==> src/rtl/iter_alu_if.sv <==
`default_nettype none
// ============================================================================
// Module      : iter_alu_if
// Description : Start/done request and result bundle for the iterative ALU.
// Revision    : 1.0 - initial release
// ============================================================================
interface iter_alu_if #(
    parameter int WIDTH = 64
);
    logic             start;
    logic [2:0]       op;
    logic [WIDTH-1:0] a_in;
    logic [WIDTH-1:0] b_in;
    logic             ready;
    logic             done;
    logic [WIDTH-1:0] result;
    logic             zero;
    logic             overflow;
    logic             div_zero;

    modport master (
        output start, op, a_in, b_in,
        input  ready, done, result, zero, overflow, div_zero
    );

    modport slave (
        input  start, op, a_in, b_in,
        output ready, done, result, zero, overflow, div_zero
    );
endinterface
`default_nettype wire

==> src/rtl/iter_alu.sv <==
`default_nettype none
// ============================================================================
// Module      : iter_alu
// Description : Multi-cycle signed ALU: single-cycle add/sub/and/or, iterative
//               shift-add multiply and restoring divide/remainder.
// Revision    : 1.0 - initial release
// ============================================================================
module iter_alu #(
    parameter int WIDTH = 64
) (
    input  wire logic  clk,
    input  wire logic  rst_n,
    iter_alu_if.slave  bus
);
    localparam int                 c_CNT_W = $clog2(WIDTH) + 1;
    localparam logic [c_CNT_W-1:0] c_LAST  = c_CNT_W'(WIDTH - 1);

    localparam logic [1:0] c_IDLE = 2'd0;
    localparam logic [1:0] c_ITER = 2'd1;
    localparam logic [1:0] c_FIX  = 2'd2;

    localparam logic [2:0] c_OP_ADD = 3'd1;
    localparam logic [2:0] c_OP_SUB = 3'd2;
    localparam logic [2:0] c_OP_MUL = 3'd3;
    localparam logic [2:0] c_OP_DIV = 3'd4;
    localparam logic [2:0] c_OP_AND = 3'd5;
    localparam logic [2:0] c_OP_OR  = 3'd6;
    localparam logic [2:0] c_OP_REM = 3'd7;

    logic [1:0]         r_state;
    logic [1:0]         w_next_state;
    logic               w_ready;

    logic [2:0]         r_op;
    logic               r_neg_a;
    logic               r_neg_b;
    logic               r_min_m1;
    logic [WIDTH-1:0]   r_opnd;
    logic [2*WIDTH-1:0] r_acc;
    logic [c_CNT_W-1:0] r_cnt;

    logic [WIDTH-1:0]   r_result;
    logic               r_zero;
    logic               r_ovf;
    logic               r_dz;
    logic               r_done;

    logic               w_accept;
    logic               w_b_zero;
    logic               w_start_iter;
    logic [WIDTH-1:0]   w_sum;
    logic [WIDTH-1:0]   w_diff;
    logic [WIDTH-1:0]   w_abs_a;
    logic [WIDTH-1:0]   w_abs_b;
    logic [WIDTH-1:0]   w_sc_res;
    logic               w_sc_ovf;
    logic               w_sc_dz;

    logic [WIDTH:0]     w_mul_sum;
    logic [2*WIDTH-1:0] w_mul_next;
    logic [WIDTH:0]     w_div_top;
    logic [WIDTH:0]     w_div_trial;
    logic [2*WIDTH-1:0] w_div_next;

    logic [2*WIDTH-1:0] w_prod;
    logic [WIDTH-1:0]   w_quo_mag;
    logic [WIDTH-1:0]   w_rem_mag;
    logic [WIDTH-1:0]   w_quo;
    logic [WIDTH-1:0]   w_rem;
    logic [WIDTH-1:0]   w_fix_res;
    logic               w_fix_ovf;

    // ---------------------------------------------------------------- FSM
    always_ff @(posedge clk) begin
        if (!rst_n) begin
            r_state <= c_IDLE;
        end else begin
            r_state <= w_next_state;
        end
    end

    always_comb begin
        w_next_state = r_state;
        case (r_state)
            c_IDLE:  if (w_accept && w_start_iter) w_next_state = c_ITER;
            c_ITER:  if (r_cnt == c_LAST) w_next_state = c_FIX;
            c_FIX:   w_next_state = c_IDLE;
            default: w_next_state = c_IDLE;
        endcase
    end

    always_comb begin
        w_ready = (r_state == c_IDLE);
    end

    // ------------------------------------------------ acceptance datapath
    assign w_accept     = bus.start && w_ready;
    assign w_b_zero     = (bus.b_in == '0);
    assign w_start_iter = (bus.op == c_OP_MUL) ||
                          (((bus.op == c_OP_DIV) || (bus.op == c_OP_REM)) && !w_b_zero);
    assign w_sum        = bus.a_in + bus.b_in;
    assign w_diff       = bus.a_in - bus.b_in;
    // Magnitude of MIN is 2^(WIDTH-1), still representable as unsigned.
    assign w_abs_a      = bus.a_in[WIDTH-1] ? (~bus.a_in + 1'b1) : bus.a_in;
    assign w_abs_b      = bus.b_in[WIDTH-1] ? (~bus.b_in + 1'b1) : bus.b_in;

    always_comb begin
        w_sc_res = '0;
        w_sc_ovf = 1'b0;
        w_sc_dz  = 1'b0;
        case (bus.op)
            c_OP_ADD: begin
                w_sc_res = w_sum;
                w_sc_ovf = (bus.a_in[WIDTH-1] == bus.b_in[WIDTH-1]) &&
                           (w_sum[WIDTH-1] != bus.a_in[WIDTH-1]);
            end
            c_OP_SUB: begin
                w_sc_res = w_diff;
                w_sc_ovf = (bus.a_in[WIDTH-1] != bus.b_in[WIDTH-1]) &&
                           (w_diff[WIDTH-1] != bus.a_in[WIDTH-1]);
            end
            c_OP_AND: w_sc_res = bus.a_in & bus.b_in;
            c_OP_OR:  w_sc_res = bus.a_in | bus.b_in;
            c_OP_DIV: begin
                w_sc_res = '1;
                w_sc_dz  = 1'b1;
            end
            c_OP_REM: begin
                w_sc_res = bus.a_in;
                w_sc_dz  = 1'b1;
            end
            default: w_sc_res = '0;
        endcase
    end

    // ------------------------------------------------- iteration datapath
    assign w_mul_sum   = {1'b0, r_acc[2*WIDTH-1:WIDTH]} + {1'b0, r_opnd};
    assign w_mul_next  = r_acc[0] ? {w_mul_sum, r_acc[WIDTH-1:1]}
                                  : {1'b0, r_acc[2*WIDTH-1:1]};
    // Remainder stays below the divisor, so the shifted value fits WIDTH+1 bits.
    assign w_div_top   = r_acc[2*WIDTH-1:WIDTH-1];
    assign w_div_trial = w_div_top - {1'b0, r_opnd};
    assign w_div_next  = w_div_trial[WIDTH]
                       ? {w_div_top[WIDTH-1:0], r_acc[WIDTH-2:0], 1'b0}
                       : {w_div_trial[WIDTH-1:0], r_acc[WIDTH-2:0], 1'b1};

    // ------------------------------------------------------- fix datapath
    assign w_prod    = (r_neg_a ^ r_neg_b) ? (~r_acc + 1'b1) : r_acc;
    assign w_quo_mag = r_acc[WIDTH-1:0];
    assign w_rem_mag = r_acc[2*WIDTH-1:WIDTH];
    assign w_quo     = (r_neg_a ^ r_neg_b) ? (~w_quo_mag + 1'b1) : w_quo_mag;
    assign w_rem     = r_neg_a ? (~w_rem_mag + 1'b1) : w_rem_mag;

    always_comb begin
        w_fix_res = '0;
        w_fix_ovf = 1'b0;
        case (r_op)
            c_OP_MUL: begin
                w_fix_res = w_prod[WIDTH-1:0];
                w_fix_ovf = (w_prod[2*WIDTH-1:WIDTH] != {WIDTH{w_prod[WIDTH-1]}});
            end
            c_OP_DIV: begin
                w_fix_res = w_quo;
                w_fix_ovf = r_min_m1;
            end
            c_OP_REM: begin
                w_fix_res = w_rem;
                w_fix_ovf = r_min_m1;
            end
            default: w_fix_res = '0;
        endcase
    end

    // --------------------------------------------------- register update
    always_ff @(posedge clk) begin
        if (!rst_n) begin
            r_op     <= '0;
            r_neg_a  <= 1'b0;
            r_neg_b  <= 1'b0;
            r_min_m1 <= 1'b0;
            r_opnd   <= '0;
            r_acc    <= '0;
            r_cnt    <= '0;
            r_result <= '0;
            r_zero   <= 1'b1;
            r_ovf    <= 1'b0;
            r_dz     <= 1'b0;
            r_done   <= 1'b0;
        end else begin
            r_done <= 1'b0;
            case (r_state)
                c_IDLE: begin
                    if (w_accept) begin
                        r_op <= bus.op;
                        if (w_start_iter) begin
                            r_neg_a  <= bus.a_in[WIDTH-1];
                            r_neg_b  <= bus.b_in[WIDTH-1];
                            r_min_m1 <= (bus.a_in == {1'b1, {(WIDTH-1){1'b0}}}) &&
                                        (bus.b_in == '1);
                            r_cnt    <= '0;
                            if (bus.op == c_OP_MUL) begin
                                r_opnd <= w_abs_a;
                                r_acc  <= {{WIDTH{1'b0}}, w_abs_b};
                            end else begin
                                r_opnd <= w_abs_b;
                                r_acc  <= {{WIDTH{1'b0}}, w_abs_a};
                            end
                        end else begin
                            r_result <= w_sc_res;
                            r_zero   <= (w_sc_res == '0);
                            r_ovf    <= w_sc_ovf;
                            r_dz     <= w_sc_dz;
                            r_done   <= 1'b1;
                        end
                    end
                end
                c_ITER: begin
                    r_cnt <= r_cnt + 1'b1;
                    r_acc <= (r_op == c_OP_MUL) ? w_mul_next : w_div_next;
                end
                c_FIX: begin
                    r_result <= w_fix_res;
                    r_zero   <= (w_fix_res == '0);
                    r_ovf    <= w_fix_ovf;
                    r_dz     <= 1'b0;
                    r_done   <= 1'b1;
                end
                default: r_done <= 1'b0;
            endcase
        end
    end

    assign bus.ready    = w_ready;
    assign bus.done     = r_done;
    assign bus.result   = r_result;
    assign bus.zero     = r_zero;
    assign bus.overflow = r_ovf;
    assign bus.div_zero = r_dz;

endmodule
`default_nettype wire

==> src/flat_wrapper.sv <==
// flat-port wrapper written by rule: the top's interface ports become plain ports
module iter_alu_flat 
#(
    parameter int WIDTH = 64
)
  (clk, rst_n, bus_start, bus_op, bus_a_in, bus_b_in, bus_ready, bus_done, bus_result, bus_zero, bus_overflow, bus_div_zero);
  iter_alu_if #(.WIDTH(WIDTH)) bus_i ();
  input  wire logic clk;
  input  wire logic rst_n;
  input wire logic [$bits(bus_i.start)-1:0] bus_start;
  input wire logic [$bits(bus_i.op)-1:0] bus_op;
  input wire logic [$bits(bus_i.a_in)-1:0] bus_a_in;
  input wire logic [$bits(bus_i.b_in)-1:0] bus_b_in;
  output wire logic [$bits(bus_i.ready)-1:0] bus_ready;
  output wire logic [$bits(bus_i.done)-1:0] bus_done;
  output wire logic [$bits(bus_i.result)-1:0] bus_result;
  output wire logic [$bits(bus_i.zero)-1:0] bus_zero;
  output wire logic [$bits(bus_i.overflow)-1:0] bus_overflow;
  output wire logic [$bits(bus_i.div_zero)-1:0] bus_div_zero;
  assign bus_i.start = bus_start;
  assign bus_i.op = bus_op;
  assign bus_i.a_in = bus_a_in;
  assign bus_i.b_in = bus_b_in;
  assign bus_ready = bus_i.ready;
  assign bus_done = bus_i.done;
  assign bus_result = bus_i.result;
  assign bus_zero = bus_i.zero;
  assign bus_overflow = bus_i.overflow;
  assign bus_div_zero = bus_i.div_zero;
  iter_alu #(.WIDTH(WIDTH)) u_core (.clk(clk), .rst_n(rst_n), .bus(bus_i));
endmodule
==> config.mk <==
export PLATFORM = ihp-sg13g2
export DESIGN_NAME = iter_alu_flat
export DESIGN_NICKNAME = d
export VERILOG_FILES = /design/src/rtl/iter_alu_if.sv /design/src/rtl/iter_alu.sv /design/src/flat_wrapper.sv
export SDC_FILE = /design/constraint.sdc
export NUM_CORES = 2
export LEC_CHECK = 0
export BUFFER_PORTS_ARGS = -buffer_cell sg13g2_buf_2
export CAP_MARGIN = 15
export CORE_UTILIZATION = 40
export DETAILED_ROUTE_END_ITERATION = 12
export SLEW_MARGIN = 20
export SYNTH_ARGS = -nofsm -noshare
export SYNTH_HDL_FRONTEND = slang
export SYNTH_SLANG_ARGS = --single-unit
export TNS_END_PERCENT = 20
==> constraint.sdc <==
create_clock -name clk -period 4.8 [get_ports clk]
set_clock_uncertainty 0.2 [all_clocks]
set_input_delay 0.24 -clock clk [delete_from_list [all_inputs] [get_ports clk]]
set_output_delay 0.24 -clock clk [all_outputs]
set_load 0.01 [all_outputs]
==> reports/metrics.cfg <==
[final_layout]
diodes = 0
layout-drive-gt1-share_pct = 4.28
area_growth_pct = 5.89
fin_area_sq_um = 81200
final_common_cell = nand2_1
nets = 7511
final_cell_mix = nand2_1 (857), nor2_1 (839), o21ai_1 (760)
final_cells = 7382

[die]
start_util_pct = 40.4
die_x_um = 473
boundaryPins = 203
rows = 115
dieArea_sq_um = 224000
tap_cells = 0
die_y_um = 473
coreArea_sq_um = 190000

[grt]
overflow = 0
grt_pass1_vias = 46800
grt_max_degree = 9
antenna_found_initial = 1
globalRouteTotalUtil_pct = 13.0
grt_first_pass_wirelength_um = 342000

[timing]
setup_viol = 0
hold_viol = 0
worst_slew_margin_rel_pct = 73.5
tightestPinTransition_ns = 0.665
fin_crit_ns = 4.67
slew_viol_final = 0
fmax_ghz = 0.214
fanout_violations = 0
rsz0062_at_grt = no
fin_crit_sh_pct = 97.3

[power_and_ir_drop]
static-leakage-power_nw = 7050
p_switching_mw = 10.3
seq_power_share_pct = 18.9
ir_drop_mv = 31.3
power.density_nw_per_um2 = 261
internal_power_mw = 10.9
p_clk_share_pct = 10.9
power_frac_comb_pct = 70.2
switching_share_pct = 48.7
power.total_mw = 21.2

[setup_path]
slowest_stage = a221oi_1
slowest_delay_ns = 0.32
path_class = input port to flop
cp-end-kind = flop
cp_max_fo = 8
worst_r2r_path_depth = 22
critPathBufInv = 5
cp-start-kind = input port
critPathMostFrequentCell = nor2_1
worstPathArrival_ns = 4.63
path_delay_family = simple AND/OR/NAND/NOR gates
rrSetupSlack_ns = 0.23
rr_startpoint = u_core.r_acc[65]
required_ns = 4.75
r2r_end = u_core.bus.zero

[outcome]
outcome = finished clean

[synthesis]
synth_cell_types = 36
mappedNetlistArea_sq_um = 76700
syn_inst = 7035
ys.flop_type = dfrbpq_1
synth-seq-cells = 275
ys_seq_area_share_pct = 17.6
yosys_warnings = 1
avgSynthCellArea_sq_um = 10.9

[clock_tree]
cts_buffers = 44
cts_tree = built
clkSinkCount = 275
holdBufCountCts = 0
cts_buffer_depth = 3
htree_levels = 3
root_buffer = buf_16
clk_latency_ns = 0.29
cts.clk_slew.worst_paths_ns = 0.03

[placed_design]
dp_cells = 7327
hpwl_um = 196000
place_congestion = 0.611
numPortBuffers = 202
dpl_cell_area_sq_um = 78900

[detailed_routing]
drc = 0
wire_per_inst_um = 31.6
drt.antenna.violating_nets = 0
vias = 50500
viasPerCell = 6.84
dr.pass1.iters = 5
routed_wirelength_um = 233000
drtIter0Drc = 4754

[flow_run]
drv_cap = 0

[worst_hold_path]
holdPathEnd = u_core.r_opnd[28]
hold_path_depth = 2
worstHoldStart = u_core.r_opnd[28]
hold_class = flop to flop

flip-flops by register name (all words and copies together), names as in the netlist:
signal               cells
u_core.r_opnd           64
u_core.r_op              3
u_core.r_state           2
u_core.r_neg_a           1
u_core.r_neg_b           1
u_core.bus.overflow      1
u_core.bus.done          1
u_core.bus.result       64
u_core.r_acc           128
u_core.bus.div_zero      1
u_core.r_cnt             7
u_core.r_min_m1          1
u_core.bus.zero          1
synthesized netlist by cell type (all sizes together), types with 30 or more instances:
library cell,n,area [sq um]
nand2,861,6260
o21ai,760,6890
a221oi,185,2690
buf,927,7180
nand4,90,980
a21o,109,1380
mux2,82,1490
dfrbpq,275,13500
xnor2,454,6590
and3,30,381
nor4,99,1160
a22oi,165,1790
or3,38,483
nand3b,45,572
or2,89,807
a21oi,588,5330
nand3,189,1710
and2,173,1570
nor2b,140,1280
inv,255,1390
nand2b,166,1520
or4,32,464
xor2,196,2840
nor2,843,6130
nor3,225,2080
metal layers:
metal   part of all wire, %  GRT usage (%)  wire, um  vias to the layer above
Metal1                    -              -         -                    24200
Metal2                   44           30.0    103000                    23400
Metal3                   45           21.3    106000                     2782
Metal4                   10           1.54     24200                       76
Metal5                 0.25              0       582                        -
cell type report:
class,instances,area (sq um)
Fill cell,12400,109000
Multi-Input combinational cell,5577,54700
Sequential cell,275,13500
Timing Repair Buffer,949,7420
Clock buffer,49,2220
Tie cell,275,2000
Inverter,255,1390
Clock inverter,2,16.3
worst min-delay path, cell delays in order (launching register included):
cell      delay [ns]
dfrbpq_1        0.17
nand2_1         0.04
a21oi_1         0.05
stage by stage:
step	TNS [ns]	hold WS, ns	setup slack (ns)	utilization, %
after global placement	-0.153	0.0801	-0.153	41.5
after detailed placement	-0.135	0.0905	-0.135	41.5
after global routing	0	0.110	0.00442	42.7
final	0	0.0992	0.129	42.7
after floorplan	0	0.0835	0.769	-
after CTS	0	0.0761	0.144	42.7
what timing repair did:
action / in CTS / in global routing
setup buffers: 0 / 4
resized for setup: 0 / 7
endpoints found under the setup margin: 0 / 2
how the worst max path moves through the flow:
stage                      from              end  slack (ns)  depth (start not counted)
5_1_grt        u_core.r_acc[65]  u_core.bus.zero       0.004                         22
3_3_place_gp       bus_b_in[10]  u_core.bus.zero       -0.15                         24
3_5_place_dp       bus_b_in[10]  u_core.bus.zero       -0.13                         26
2_1_floorplan       bus_b_in[1]  u_core.bus.zero        0.77                         31
6_report            bus_a_in[8]  u_core.bus.zero        0.13                         27
4_1_cts        u_core.r_acc[65]  u_core.bus.zero        0.14                         22
cell families after synthesis:
group,share of synthesized area [%]
other,0.00946
buffers and inverters,11.2
flip-flops,17.6
XOR/XNOR,12.3
AO/OA/AOI/OAI,23.6
AND/OR/NAND/NOR,33.5
multiplexers,1.94
power by group through the flow:
stage               Sequential (mW)  Combinational (mW)  Clock, mW
floorplan                      3.70                11.5          0
global placement               4.03                14.4          0
detailed placement             4.03                14.5          0
CTS                            4.01                14.6       2.30
global route                   4.06                16.2       2.40
finish                         4.01                14.9       2.31
Note: power is estimated with default switching activity, not from simulation.
